$ cat src/rtl/bus_arbiter.sv
// bus_arbiter
//   Grants a shared serial bus to one of two masters (round-robin), then
//   tracks the transaction on the muxed serial lines until it completes,
//   times out or is abandoned. A one-cycle DONE state with both grants low
//   separates consecutive grants.
//
// Ports
//   clk     in   system clock, rising edge
//   rst     in   asynchronous active-high reset
//   breq1   in   bus request, master 1 (held until transaction done)
//   breq2   in   bus request, master 2
//   mvalid  in   muxed master valid, one address/data bit per high cycle
//   smode   in   muxed master mode (1 write, 0 read), taken with first mvalid
//   svalid  in   slave read-data valid, one bit per high cycle
//   sready  in   selected slave ready (write acknowledge)
//   bgrant1 out  registered grant, master 1
//   bgrant2 out  registered grant, master 2
//   msel    out  bus mux select (0 master 1, 1 master 2), holds last grantee
//   busy    out  high whenever the controller is not idle
module bus_arbiter #(
  parameter int ADDR_WIDTH = 12,
  parameter int DATA_WIDTH = 8,
  parameter int TIMEOUT    = 255
) (
  input  logic clk,
  input  logic rst,
  input  logic breq1,
  input  logic breq2,
  input  logic mvalid,
  input  logic smode,
  input  logic svalid,
  input  logic sready,
  output logic bgrant1,
  output logic bgrant2,
  output logic msel,
  output logic busy
);

  localparam int MAXW  = (ADDR_WIDTH > DATA_WIDTH) ? ADDR_WIDTH : DATA_WIDTH;
  localparam int CNT_W = $clog2(MAXW + 1);
  localparam logic [CNT_W-1:0] ADDR_LAST = CNT_W'(ADDR_WIDTH - 1);
  localparam logic [CNT_W-1:0] DATA_LAST = CNT_W'(DATA_WIDTH - 1);
  localparam logic [7:0]       TMO_LAST  = 8'(TIMEOUT - 1);

  typedef enum logic [2:0] {
    S_IDLE,
    S_ADDR,
    S_WDATA,
    S_WAIT_ACK,
    S_WAIT_RD,
    S_RDATA,
    S_DONE
  } state_t;

  state_t           r_state, w_state_nxt;
  logic [CNT_W-1:0] r_cnt, w_cnt_nxt;
  logic [7:0]       r_tmr, w_tmr_nxt;
  logic             r_mode, w_mode_nxt;
  logic             r_last_m2, w_last_m2_nxt;  // 1: master 2 was served last
  logic             r_bgrant1, w_bgrant1_nxt;
  logic             r_bgrant2, w_bgrant2_nxt;
  logic             r_msel, w_msel_nxt;

  logic w_progress;
  logic w_timed;
  logic w_breq_g;
  logic w_tmo;
  logic w_pick2;
  logic w_addr_mode;

  always_ff @(posedge clk or posedge rst) begin
    if (rst) begin
      r_state   <= S_IDLE;
      r_cnt     <= '0;
      r_tmr     <= '0;
      r_mode    <= 1'b0;
      r_last_m2 <= 1'b1;
      r_bgrant1 <= 1'b0;
      r_bgrant2 <= 1'b0;
      r_msel    <= 1'b0;
    end else begin
      r_state   <= w_state_nxt;
      r_cnt     <= w_cnt_nxt;
      r_tmr     <= w_tmr_nxt;
      r_mode    <= w_mode_nxt;
      r_last_m2 <= w_last_m2_nxt;
      r_bgrant1 <= w_bgrant1_nxt;
      r_bgrant2 <= w_bgrant2_nxt;
      r_msel    <= w_msel_nxt;
    end
  end

  always_comb begin
    w_state_nxt   = r_state;
    w_cnt_nxt     = r_cnt;
    w_tmr_nxt     = r_tmr;
    w_mode_nxt    = r_mode;
    w_last_m2_nxt = r_last_m2;
    w_bgrant1_nxt = r_bgrant1;
    w_bgrant2_nxt = r_bgrant2;
    w_msel_nxt    = r_msel;
    w_progress    = 1'b0;
    w_timed       = 1'b0;

    w_breq_g    = r_msel ? breq2 : breq1;
    w_tmo       = (r_tmr == TMO_LAST);
    // Master 2 wins if it is the only requester, or on a tie when master 1
    // was served last.
    w_pick2     = breq2 & (~breq1 | ~r_last_m2);
    // On the first address bit the mode is still on the bus, not latched.
    w_addr_mode = (r_cnt == '0) ? smode : r_mode;

    case (r_state)
      S_IDLE: begin
        if (breq1 | breq2) begin
          w_state_nxt   = S_ADDR;
          w_bgrant1_nxt = ~w_pick2;
          w_bgrant2_nxt = w_pick2;
          w_msel_nxt    = w_pick2;
        end
      end
      S_ADDR: begin
        w_timed = 1'b1;
        if (mvalid) begin
          w_progress = 1'b1;
          if (r_cnt == '0) w_mode_nxt = smode;
          if (r_cnt == ADDR_LAST) w_state_nxt = w_addr_mode ? S_WDATA : S_WAIT_RD;
        end else if ((r_cnt == '0) && !w_breq_g) begin
          // Request withdrawn before any address bit: abandon the grant.
          w_state_nxt = S_DONE;
        end else if (w_tmo) begin
          w_state_nxt = S_DONE;
        end
      end
      S_WDATA: begin
        w_timed = 1'b1;
        if (mvalid) begin
          w_progress = 1'b1;
          if (r_cnt == DATA_LAST) w_state_nxt = S_WAIT_ACK;
        end else if (w_tmo) begin
          w_state_nxt = S_DONE;
        end
      end
      S_WAIT_ACK: begin
        w_timed = 1'b1;
        if (sready) begin
          w_progress  = 1'b1;
          w_state_nxt = S_DONE;
        end else if (w_tmo) begin
          w_state_nxt = S_DONE;
        end
      end
      S_WAIT_RD: begin
        w_timed = 1'b1;
        if (svalid) begin
          w_progress  = 1'b1;
          w_state_nxt = (DATA_WIDTH == 1) ? S_DONE : S_RDATA;
        end else if (w_tmo) begin
          w_state_nxt = S_DONE;
        end
      end
      S_RDATA: begin
        if (svalid) begin
          w_progress = 1'b1;
          if (r_cnt == DATA_LAST) w_state_nxt = S_DONE;
        end
      end
      S_DONE: begin
        w_last_m2_nxt = r_msel;
        w_state_nxt   = S_IDLE;
      end
      default: w_state_nxt = S_IDLE;
    endcase

    if (w_state_nxt == S_DONE) begin
      w_bgrant1_nxt = 1'b0;
      w_bgrant2_nxt = 1'b0;
    end

    // Counters restart on any state change. The bit that moves WAIT_RD into
    // RDATA is already read bit 1, so RDATA starts counting from one.
    if (w_state_nxt != r_state) begin
      w_cnt_nxt = (w_state_nxt == S_RDATA) ? CNT_W'(1) : '0;
      w_tmr_nxt = '0;
    end else if (w_progress) begin
      w_cnt_nxt = r_cnt + CNT_W'(1);
      w_tmr_nxt = '0;
    end else if (w_timed) begin
      w_tmr_nxt = r_tmr + 8'd1;
    end
  end

  assign bgrant1 = r_bgrant1;
  assign bgrant2 = r_bgrant2;
  assign msel    = r_msel;
  assign busy    = (r_state != S_IDLE);

endmodule

$ cat config.mk
export PLATFORM = ihp-sg13g2
export DESIGN_NAME = bus_arbiter
export DESIGN_NICKNAME = d
export VERILOG_FILES = /design/src/rtl/bus_arbiter.sv
export SDC_FILE = /design/constraint.sdc
export NUM_CORES = 1
export LEC_CHECK = 0
export BUFFER_PORTS_ARGS = -buffer_cell sg13g2_buf_2
export CORE_AREA = 25 25 95 98
export DETAILED_ROUTE_END_ITERATION = 10
export DIE_AREA = 0 0 120 123
export HOLD_SLACK_MARGIN = 0.02
export PLACE_DENSITY_LB_ADDON = 0.15
export SYNTH_ARGS = -nofsm -noshare
export SYNTH_HDL_FRONTEND = slang
export SYNTH_SLANG_ARGS = --single-unit
$ cat constraint.sdc
create_clock -name clk -period 1.5 [get_ports clk]
set_input_delay 0.15 -clock clk [delete_from_list [all_inputs] [get_ports clk]]
set_output_delay 0.15 -clock clk [all_outputs]
set_load 0.005 [all_outputs]
== After elaboration in Yosys (flattened, before gate mapping) ==
Cells that the tools add are included.
Operators by class
  add/subtract/negate cells: 2
  equal/unequal tests: 12
  muxes and demuxes: 32
  bitwise operators: 6
  reductions and logical operators: 15
Operators by type and width (count)
  $mux 3: 12
  $mux 8: 3
  $pmux 3 s6: 1
  $eq 3x3->1 const B: 5
  $mux 1: 13
  $add 8x1->8 const B: 1
  $eq 8x8->1 const B: 1
  $mux 4: 2
  $eq 3x2->1 const B: 2
  $reduce_and 2->1: 3
  $reduce_bool 2->1: 3
  $reduce_bool 3->1: 2
  $add 4x1->4 const B: 1
  $eq 4x3->1 const B: 1
  $eq 4x4->1 const B: 1
  $logic_not 4->1: 1
  $reduce_or 2->1: 2
  $reduce_or 4->1: 1
  $eq 3x1->1 const B: 1
  $logic_not 3->1: 1
  $ne 3x3->1: 1
  $not 1->1: 3
  $pmux 1 s3: 1
  $or 1x1->1: 2
  3 further kinds: 3
Storage, ports and cells
  register bits after elaboration: 20
  bits of input ports: 8
  output and inout port bits: 4
  logic and storage cells: 75

== Depth between registers and ports, before layout ==
Gate-level depths: netlist of the first run.
  word-level depth: 9
  mapped depth: 9
  gate-level depth less buffers: 7

== Worst setup path after synthesis of the first run ==
OpenSTA, ideal clock, no wires.
  path kind: register to register
  start: register r_tmr[3]
  end: register r_tmr[3]
  library setup time: 0.119 ns
  arrival time: 1.137 ns
  data required time: 1.381 ns
  slack: 0.245 ns
  cell stages (with the launch flop): 8
  buffers on the path: 1
  period minus slack after synthesis: 1.255 ns
  cell sequence: dfrbpq_1 and3_1 and4_1 a221oi_1 a221oi_1 a21o_1 buf_8 nor2_2
On the way
  cells in the longest elaborated chain, start to end: 7
  elaborated cells between the ends (all ways): 14
  classes of those cells: 1 x add/sub; 2 x eq/ne; 10 x mux; 1 x reduce/logical
Ends and longest elaborated chain
  start: declaration: RTL line 57  | logic [7:0] r_tmr, w_tmr_nxt;
  start signal: assignment: RTL line 84  | r_tmr <= w_tmr_nxt;
  $eq 8x8->1: RTL line 106  | w_tmo = (r_tmr == TMO_LAST);
  $mux 3
  $mux 3: RTL line 128  | end else if ((r_cnt == '0) && !w_breq_g) begin
  $mux 3: RTL line 124  | if (mvalid) begin
  $pmux 3 s6: RTL line 113  | case (r_state)
  $ne 3x3->1: RTL line 182  | if (w_state_nxt != r_state) begin
  $reduce_bool 3->1 (no source line) or $mux 8 (tied branches)
Several ways; a longest one is shown, not always the timed one. The select of a mux whose other input is x is not followed.
A chain may end at the register's enable or synchronous reset.

== Worst setup path after layout of the first run ==
  start: register r_cnt[3]
  end: register r_bgrant1, in the netlist bgrant1
On the way
  cells in the longest elaborated chain, start to end: 9
  elaborated cells between the ends (all ways): 19
  classes of those cells: 3 x eq/ne; 11 x mux; 5 x reduce/logical
Ends and longest elaborated chain
  start: declaration: RTL line 56  | logic [CNT_W-1:0] r_cnt, w_cnt_nxt;
  start signal: assignment: RTL line 83  | r_cnt <= w_cnt_nxt;
  $logic_not 4->1: RTL line 111, 128
  $mux 1
  $mux 3 (2 in series): RTL line 127  | if (r_cnt == ADDR_LAST) w_state_nxt = w_addr_mode ? S_WDATA : S_WAIT_RD;
  $mux 3: RTL line 124
  $pmux 3 s6 (*): RTL line 113
  named net w_state_nxt[2]: RTL line 55  | state_t r_state, w_state_nxt;
  $eq 3x3->1 (*): RTL line 175  | if (w_state_nxt == S_DONE) begin
  $reduce_bool 2->1 (no source line)
  $reduce_and 2->1 (no source line)
  end signal: assignment: RTL line 87  | r_bgrant1 <= w_bgrant1_nxt;
  end: declaration: RTL line 60  | logic r_bgrant1, w_bgrant1_nxt;
Mark *: on every way through the listed nets, which the timed path passes. The rest lies on a longest branch.

==> results.py, run 1 <==
metrics = {
    "worst_hold_path": {
        "whs_path_depth": 2,
        "hp-class": "in2reg",
        "holdCritStartpoint": "smode",
        "worstHoldEndpoint": "r_mode$_DFFE_PP0P_",
    },
    "yosys": {
        "yosysTopAreaCell": "dfrbpq_1",
        "syn_nets": 162,
        "synth_seq_cells": 20,
        "synth_top_cell_area_share_pct": 41.77,
        "syn_area_per_cell_um2": 15.23,
        "yosys_warnings": 1,
        "yosysSeqAreaShare_pct": 41.77,
        "synth_area_leaders": "dfrbpq_1, a21o_1, nand2_1",
        "netlist_area_mm2": 0.002346,
        "ys_types": 30,
        "postSynthCellCount": 154,
    },
    "timing": {
        "worst_clock_skew_ps": 10.66,
        "relSlewSlack_pct": 90.43,
        "max_freq_mhz": 734.0,
        "worstMarginPinSlew_ps": 240.0,
        "fin_tns_setup_ps": 0,
        "finalHoldWorstSlack_ps": 152.9,
        "finalCritPeriodShare_pct": 90.83,
        "drv_fanout": 0,
        "setup_viol": 0,
        "fin_crit_ps": 1362,
        "drv_slew": 0,
        "hold_viol": 0,
    },
    "global_routing": {
        "grt_max_degree": 9,
        "gr-total-overflow": 0,
        "grt_antenna_before_repair": 0,
        "grt_pass1_vias": 1176,
        "grt_use_total_pct": 4.125,
        "grt_pass1_wl_mm": 6.933,
    },
    "cells_and_area": {
        "fillers": 277,
        "syn2layout_area_growth_pct": 7.966,
        "drive_above_1_share_pct": 16.29,
        "mostFrequentLayoutCells": "dfrbpq_1, buf_2, nand2_1, buf_1, nor2_1",
        "fin_cells": 178,
        "finalNetCount": 188,
        "final_common_cell": "dfrbpq_1",
        "n_antenna_cell": 0,
        "finish.utilization_pct": 53.86,
    },
    "die": {
        "num_rows": 18,
        "dieHeight_um": 123,
        "core_mm2": 0.004703,
        "initial_utilization_pct": 49.88,
        "io-pin-count": 12,
        "taps": 0,
        "die-area_mm2": 0.01476,
        "die_w_um": 120,
    },
    "setup_path": {
        "cp.arrival_ps": 1440,
        "endpoint_kind": "flop",
        "crit_chain": "nor4_2 > mux2_1 > buf_1 > or2_2 > a21o_1 > a22oi_1 > a22oi_1",
        "max_stage_delay_ps": 230,
        "reg2reg_depth": 7,
        "crit_buf_inv": 1,
        "crit_slowest_cell": "dfrbpq_1",
        "required_ps": 1580,
        "crit_start": "r_cnt[3]$_DFFE_PP0P_",
        "worstSetupStartpointType": "flop",
        "r2r_end": "bgrant1$_DFFE_PP0P_",
        "r2r_slack_ps": 140,
        "critical_path.top_delay_family": "simple AND/OR/NAND/NOR gates",
        "critPathKind": "reg2reg",
        "cp_max_fo": 4,
        "r2r-start": "r_cnt[3]$_DFFE_PP0P_",
        "cpMostUsedCell": "a22oi_1",
    },
    "place": {
        "post-place-cells": 170,
        "portBuffers": 11,
        "hpwl_mm": 3.242,
        "place_congestion": 0.4974,
    },
    "clocking": {
        "htree_levels": 2,
        "cts.sinks": 20,
        "clk_pin_slew_ps": 70,
        "root_buffer": "buf_2",
        "clockBufferDepth": 2,
        "hold_buffers": 0,
        "cts_tree": "built",
        "clkLatencyLatePin_ps": 200,
        "cts_buffers": 5,
    },
    "routing": {
        "drc": 0,
        "drt_wl_total_mm": 4.123,
        "drt-vias-per-instance": 6.433,
        "first_pass_iters": 4,
        "drt_iter0_drc": 85,
        "wire_per_inst_um": 23.16,
        "antenna_left": 0,
        "vias": 1145,
    },
    "pwr": {
        "total_power_uw": 1977,
        "vdd_drop_max_uv": 8778,
        "power_density_mw_per_mm2": 780.6,
        "p_leak_uw": 0.1441,
    },
    "outcome": {
        "outcome": "finished, final reports clean",
    },
    "run": {
        "drv_cap": 0,
    },
}
-- flip-flops by register name (all words and copies together) (netlist names) --
| name | cells |
|---|---|
| r_last_m2 | 1 |
| msel | 1 |
| bgrant1 | 1 |
| r_cnt | 4 |
| bgrant2 | 1 |
| r_mode | 1 |
| r_state | 3 |
| r_tmr | 8 |
-- per-stage QoR --
step / worst slack (ps) / area (um2)
2_1_floorplan: 244.5 / 2346
3_3_place_gp: 92.50 / 2464
3_5_place_dp: 68.76 / 2464
4_1_cts: 43.24 / 2509
5_1_grt: -1.320 / 2533
6_report: 137.5 / 2533
-- area by class of cell --
| class | instances | area, um2 | area share, % |
|---|---|---|---|
| clock buffer | 5 | 45.36 | 1.791 |
| timing repair buffer | 24 | 196.0 | 7.736 |
| sequential | 20 | 979.8 | 38.68 |
| multi-input combinational | 120 | 1263 | 49.86 |
| inverter | 9 | 48.99 | 1.934 |
-- cells in the mapped netlist --
library cell	n
nand3b_1	1
nand3_1	8
nand2_1	12
or2_2	1
nor2_2	8
buf_2	2
nor2b_1	5
nor3_1	7
xnor2_1	6
a221oi_1	3
and2_1	5
nor4_2	1
a22oi_1	4
buf_8	1
a21oi_1	3
nand2b_1	6
or4_1	1
dfrbpq_1	20
a21o_1	7
inv_1	9
o21ai_1	9
buf_1	2
or3_1	2
and3_1	2
xor2_1	5
and2_2	1
and4_1	4
nor2_1	11
nand4_1	6
mux2_1	2
-- cell families (layout without fill, tap and decap cells) --
logic type,Yosys count,in the layout,synth area share (%)
AO/OA/AOI/OAI,26,26,12.14
XOR/XNOR,11,11,6.806
buffers and inverters,14,38,4.486
flip-flops,20,20,41.77
multiplexers,2,2,1.547
AND/OR/NAND/NOR,81,81,33.26
-- per-layer routing --
layer   vias to the layer above  routed length [um]  GRT usage (%)
Metal3                       36                1753          6.514
Metal1                      605                   -              -
Metal4                        0                 150         0.3081
Metal5                        -                   0              0
Metal2                      504                2219          10.04
-- worst reg2reg max path: stages, from the launching register on --
cell	delay, ps
dfrbpq_1	230
nor4_2	230
mux2_1	230
buf_1	90
or2_2	130
a21o_1	120
a22oi_1	120
a22oi_1	100
-- how the worst max path moves through the flow --
| stage | to | slack, ps | cells past startpoint |
|---|---|---|---|
| 6_report | bgrant1$_DFFE_PP0P_ | 140 | 7 |
| 5_1_grt | r_tmr[7]$_DFFE_PP0P_ | -1 | 6 |
| 4_1_cts | r_tmr[5]$_DFFE_PP0P_ | 40 | 6 |
| 3_5_place_dp | r_tmr[0]$_DFFE_PP0P_ | 70 | 6 |
| 3_3_place_gp | r_tmr[2]$_DFFE_PP0P_ | 90 | 6 |
| 2_1_floorplan | r_tmr[3]$_DFFE_PP0P_ | 240 | 7 |
-- power by group --
| part | internal [uW] | switching, uW |
|---|---|---|
| registers | 917 | 82.8 |
| logic | 346 | 450 |
| clock network | 66.4 | 114 |
| total | 1330 | 647 |
-- what timing repair did --
item,in CTS,in global routing
setup buffers,0,3
setup endpoints to repair,0,9
resized for setup,0,1
Power figures use the tool's default switching activity.
==> run 2: changes to the inputs <==
Settings changed: CORE_AREA 25 25 95 98 to 18 18 88 91, CTS_BUF_LIST set to sg13g2_buf_4 sg13g2_buf_8, DIE_AREA 0 0 120 123 to 0 0 106 109.
==> run 2 against run 1 <==
Effect of this change:
- register-to-register slack got worse by 20 ps
- critical path depth decreased by 1
- fmax decreased by 1.4%
- worst hold slack improved by 19 ps
- critical path type unchanged
- critical endpoint is now r_tmr[0]$_DFFE_PP0P_
- largest cell class unchanged
- largest power group unchanged
==> results.py, run 2 (synthesis results as in run 1) <==
metrics = {
    "die": {
        "die-area_mm2": 0.01155,
        "die_w_um": 106,
        "initial_utilization_pct": 46.93,
        "dieHeight_um": 109,
        "num_rows": 19,
        "core_mm2": 0.004999,
        "taps": 0,
        "io-pin-count": 12,
    },
    "cells_and_area": {
        "fillers": 298,
        "reg_top3": "r_tmr: 8 flops, r_cnt: 4 flops, r_state: 3 flops",
        "finalNetCount": 185,
        "mostFrequentLayoutCells": "dfrbpq_1, buf_2, nand2_1",
        "stdcell_area_mm2": 0.002540,
        "syn2layout_area_growth_pct": 8.275,
        "largest-register": "r_tmr",
        "n_antenna_cell": 0,
        "largest_register_ffs": 8,
        "finish.utilization_pct": 50.82,
        "drive_above_1_share_pct": 17.14,
        "final_common_cell": "dfrbpq_1",
    },
    "pwr": {
        "p_clk_share_pct": 11.5,
        "seq_power_share_pct": 50.1,
        "p_leak_uw": 0.1636,
        "cellInternalPower_uw": 1377,
        "total_power_uw": 2029,
        "p_switching_uw": 652.0,
        "vdd_drop_max_uv": 5426,
        "p_comb_share_pct": 38.4,
        "p_sw_share_pct": 32.13,
        "power_density_mw_per_mm2": 798.9,
    },
    "setup_path": {
        "r2r_end": "r_tmr[0]$_DFFE_PP0P_",
        "max_stage_delay_ps": 270,
        "cp.arrival_ps": 1440,
        "cp_max_fo": 8,
        "r2r_slack_ps": 120,
        "critPathKind": "reg2reg",
        "required_ps": 1560,
        "worstSetupStartpointType": "flop",
        "crit_chain": "nor4_2 > mux2_1 > or4_1 > nand4_1 > a21o_2 > nor2_2",
        "crit_slowest_cell": "a21o_2",
        "r2r-start": "r_cnt[3]$_DFFE_PP0P_",
        "reg2reg_depth": 6,
        "endpoint_kind": "flop",
    },
    "worst_hold_path": {
        "worstHoldEndpoint": "r_mode$_DFFE_PP0P_",
        "whs_path_depth": 2,
        "hp-class": "in2reg",
        "holdCritStartpoint": "smode",
    },
    "timing": {
        "rsz0062_at_grt": "yes",
        "relSlewSlack_pct": 89.41,
        "finalHoldWorstSlack_ps": 171.6,
        "finalCritPeriodShare_pct": 92.08,
        "max_freq_mhz": 724.0,
        "worstMarginPinSlew_ps": 265.6,
        "fin_tns_setup_ps": 0,
        "setup_viol": 0,
        "fin_crit_ps": 1381,
        "drv_slew": 0,
        "worst_clock_skew_ps": 5.247,
        "drv_fanout": 0,
        "hold_viol": 0,
    },
    "routing": {
        "antenna_left": 0,
        "drt-vias-per-instance": 6.400,
        "drc": 0,
        "vias": 1120,
        "drt_wl_total_mm": 4.167,
        "first_pass_iters": 4,
        "drt_iter0_drc": 72,
        "wire_per_inst_um": 23.81,
    },
    "global_routing": {
        "use_metal2_pct": 13.09,
        "use_metal3_pct": 8.072,
        "grt_pass1_wl_mm": 6.724,
        "grt_pass1_vias": 1142,
        "grtUsagemetal4_pct": 0.1220,
        "grt_antenna_before_repair": 0,
        "top_usage_layer": "Metal2",
        "grt_max_degree": 9,
        "grt_use_total_pct": 5.193,
        "gr-total-overflow": 0,
    },
    "clocking": {
        "root_buffer": "buf_4",
        "cts_setup_buffers": 0,
        "htree_levels": 2,
        "cts_tree": "built",
        "cts_buffers": 5,
        "cts.sinks": 20,
        "clkLatencyLatePin_ps": 180,
        "clk_pin_slew_ps": 40,
        "clockBufferDepth": 2,
    },
    "place": {
        "portBuffers": 11,
        "place_area_mm2": 0.002466,
        "hpwl_mm": 3.303,
        "place_congestion": 0.5093,
    },
    "outcome": {
        "outcome": "finished, final reports clean",
    },
    "run": {
        "drv_cap": 0,
    },
}
-- run 2: changes by cell type in the layout (fill, tap and decap cells not counted) --
cell,change
buf_1,-4
buf_4,+5
buf_2,-4
-- run 2: per-stage QoR --
step | setup slack, ps | std cells
2_1_floorplan | 244.5 | 154
3_3_place_gp | 59.52 | 170
3_5_place_dp | 19.21 | 170
4_1_cts | 20.22 | 175
5_1_grt | -0.3616 | 175
6_report | 118.7 | 175
-- run 2: final cells by class --
cell class	instances	area, um2	area share (%)
inverter	9	48.99	1.929
sequential	20	979.8	38.57
clock buffer	5	72.58	2.857
multi-input combinational	120	1263	49.71
timing repair buffer	21	176.0	6.929
-- run 2: per-layer routing --
| layer | wire length [um] | up-vias |
|---|---|---|
| Metal1 | - | 594 |
| Metal2 | 2191 | 486 |
| Metal3 | 1747 | 40 |
| Metal4 | 228 | 0 |
| Metal5 | 0 | - |
-- run 2: worst max-delay path, delay by kind of cell, from the launching register on --
kind / cells / cell delay, ps
AND/OR/NAND/NOR: 4 / 590
multiplexers: 1 / 180
flip-flops: 1 / 220
AO/OA/AOI/OAI: 1 / 270
-- run 2: what timing repair did --
action                     CTS  global route
hold buffers                 0             0
hold endpoints to repair     0             0
resized for setup            0             1
setup endpoints to repair    0             8
-- run 2: worst max-delay path by stage --
stage	startpoint	depth (start not counted)	slack, ps	end
after floorplan	r_tmr[3]$_DFFE_PP0P_	7	240	r_tmr[3]$_DFFE_PP0P_
after global placement	r_cnt[0]$_DFFE_PP0P_	6	60	r_tmr[1]$_DFFE_PP0P_
after detailed placement	r_tmr[3]$_DFFE_PP0P_	6	20	r_tmr[0]$_DFFE_PP0P_
after CTS	r_tmr[3]$_DFFE_PP0P_	6	20	r_tmr[0]$_DFFE_PP0P_
after global routing	r_tmr[3]$_DFFE_PP0P_	7	-0.4	r_cnt[2]$_DFFE_PP0P_
final	r_cnt[3]$_DFFE_PP0P_	6	120	r_tmr[0]$_DFFE_PP0P_
-- run 2: power by group through the flow --
stage               registers [uW]  clock network [uW]  logic (uW)
finish                        1020                 234         778
global route                  1030                 260         868
CTS                           1020                 240         776
detailed placement            1030                   0         770
global placement              1030                   0         749
floorplan                      978                   0         653
==> run 3: changes to the inputs <==
Settings changed: CORE_AREA 18 18 88 91 to 18 18 85 88, DIE_AREA 0 0 106 109 to 0 0 103 106.
==> run 3 against run 2 <==
Effect of this change:
- worst hold slack lost 9.2 ps
- final cell count rose by 0.57%
- routed wire length shrank 0.77%
- critical endpoint is now r_tmr[5]$_DFFE_PP0P_
- largest power group unchanged
==> results.py, run 3 (synthesis results as in run 1) <==
metrics = {
    "routing": {
        "wl_metal3_mm": 1.774,
        "wl_metal2_mm": 2.145,
        "first_pass_iters": 4,
        "drt-vias-per-instance": 6.631,
        "drt_iter0_drc": 92,
        "vias": 1167,
        "drc": 0,
        "dr_wl_metal4_um": 215,
        "wire_per_inst_um": 23.49,
        "drt_wl_total_mm": 4.135,
        "antenna_left": 0,
    },
    "clocking": {
        "cts_tree": "built",
        "clockBufferDepth": 2,
        "cts_setup_buffers": 0,
        "root_buffer": "buf_4",
        "cts_resized": 0,
        "htree_levels": 2,
        "cts_buffers": 5,
        "cts.sinks": 20,
        "hold_buffers": 0,
        "clkLatencyLatePin_ps": 190,
        "clk_pin_slew_ps": 40,
    },
    "place": {
        "dp_slack_ps": 48.68,
        "portBuffers": 11,
        "hpwl_mm": 3.315,
        "place_congestion": 0.4544,
    },
    "cells_and_area": {
        "fillers": 257,
        "finalNetCount": 186,
        "largest-register": "r_tmr",
        "largest_register_ffs": 8,
        "finish.utilization_pct": 56.04,
        "reg_top3": "r_tmr: 8 flops, r_cnt: 4 flops, r_state: 3 flops",
        "drive_above_1_share_pct": 15.91,
        "n_antenna_cell": 0,
        "syn2layout_area_growth_pct": 8.430,
        "mostFrequentLayoutCells": "dfrbpq_1, nand2_1, nor2_1, buf_2, buf_1",
        "final_common_cell": "dfrbpq_1",
    },
    "pwr": {
        "power_density_mw_per_mm2": 793.2,
        "vdd_drop_max_uv": 7307,
        "total_power_uw": 2018,
        "p_leak_uw": 0.1343,
    },
    "global_routing": {
        "gr-total-overflow": 0,
        "grt_antenna_before_repair": 0,
        "grt_pass1_wl_mm": 6.768,
        "grt_pass1_vias": 1151,
        "grt_max_degree": 9,
        "grt_use_total_pct": 5.796,
    },
    "timing": {
        "fin_crit_ps": 1418,
        "setup_viol": 0,
        "worstMarginPinSlew_ps": 244.5,
        "max_freq_mhz": 705.3,
        "drv_slew": 0,
        "fin_tns_setup_ps": 0,
        "finalCritPeriodShare_pct": 94.53,
        "relSlewSlack_pct": 90.25,
        "hold_viol": 0,
        "worst_clock_skew_ps": 3.421,
        "layout_setup_ws_ps": 82.10,
        "finalHoldWorstSlack_ps": 162.4,
        "drv_fanout": 0,
    },
    "outcome": {
        "outcome": "finished, final reports clean",
    },
    "die": {
        "die_w_um": 103,
        "core_mm2": 0.004540,
        "num_rows": 18,
        "io-pin-count": 12,
        "initial_utilization_pct": 51.68,
        "taps": 0,
        "die-area_mm2": 0.01092,
        "dieHeight_um": 106,
    },
    "setup_path": {
        "critPathKind": "reg2reg",
        "cp_max_fo": 8,
        "endpoint_kind": "flop",
        "required_ps": 1570,
        "worstSetupStartpointType": "flop",
        "cp.arrival_ps": 1480,
    },
    "worst_hold_path": {
        "hp-class": "in2reg",
    },
    "run": {
        "drv_cap": 0,
    },
}
==> run 3: critical path, stage by stage, from the launching register on <==
cell and delay [ps]:
dfrbpq_1 220, nor4_2 260, mux2_1 190, or4_1 120, nand4_1 160, a21o_2 260, nor2_2 80
==> run 3: per-layer routing <==
| metal | GRT usage [%] | up-vias | part of all wire (%) |
|---|---|---|---|
| Metal1 | - | 603 | - |
| Metal3 | 8.605 | 38 | 43 |
| Metal4 | 0 | 0 | 5.2 |
| Metal5 | 0 | - | 0 |
| Metal2 | 15.68 | 526 | 52 |
==> run 3: path summary, 6_finish.rpt <==
check                                       from                     to  slack, ps  cells past startpoint
max                         r_cnt[3]$_DFFE_PP0P_   r_tmr[5]$_DFFE_PP0P_         80                      6
min reg2reg                r_last_m2$_DFFE_PP1P_  r_last_m2$_DFFE_PP1P_        290                      2
min in group asynchronous                    rst   r_tmr[6]$_DFFE_PP0P_        350                      2
max in group asynchronous                    rst    bgrant1$_DFFE_PP0P_        920                      3
max reg2reg                 r_cnt[3]$_DFFE_PP0P_   r_tmr[5]$_DFFE_PP0P_         80                      6
min                                        smode     r_mode$_DFFE_PP0P_        160                      2
==> run 3: metrics by stage <==
step | cell area [um2] | cells
finish | 2544 | 176
global route | 2544 | 176
CTS | 2542 | 176
detailed placement | 2469 | 171
global placement | 2469 | 171
floorplan | 2346 | 154
==> run 3: layout make-up <==
cell class | count | area [um2] | share of cell area, %
flip-flops and latches | 20 | 979.8 | 38.52
inverters | 9 | 48.99 | 1.926
multi-input cells | 120 | 1263 | 49.64
repair buffers | 22 | 179.6 | 7.061
clock buffers | 5 | 72.58 | 2.853
==> run 3: where the power goes <==
group | total (uW) | internal, uW | switching (uW)
Combinational | 779 | 326 | 453
Sequential | 1000 | 922 | 82.7
Clock | 234 | 122 | 112
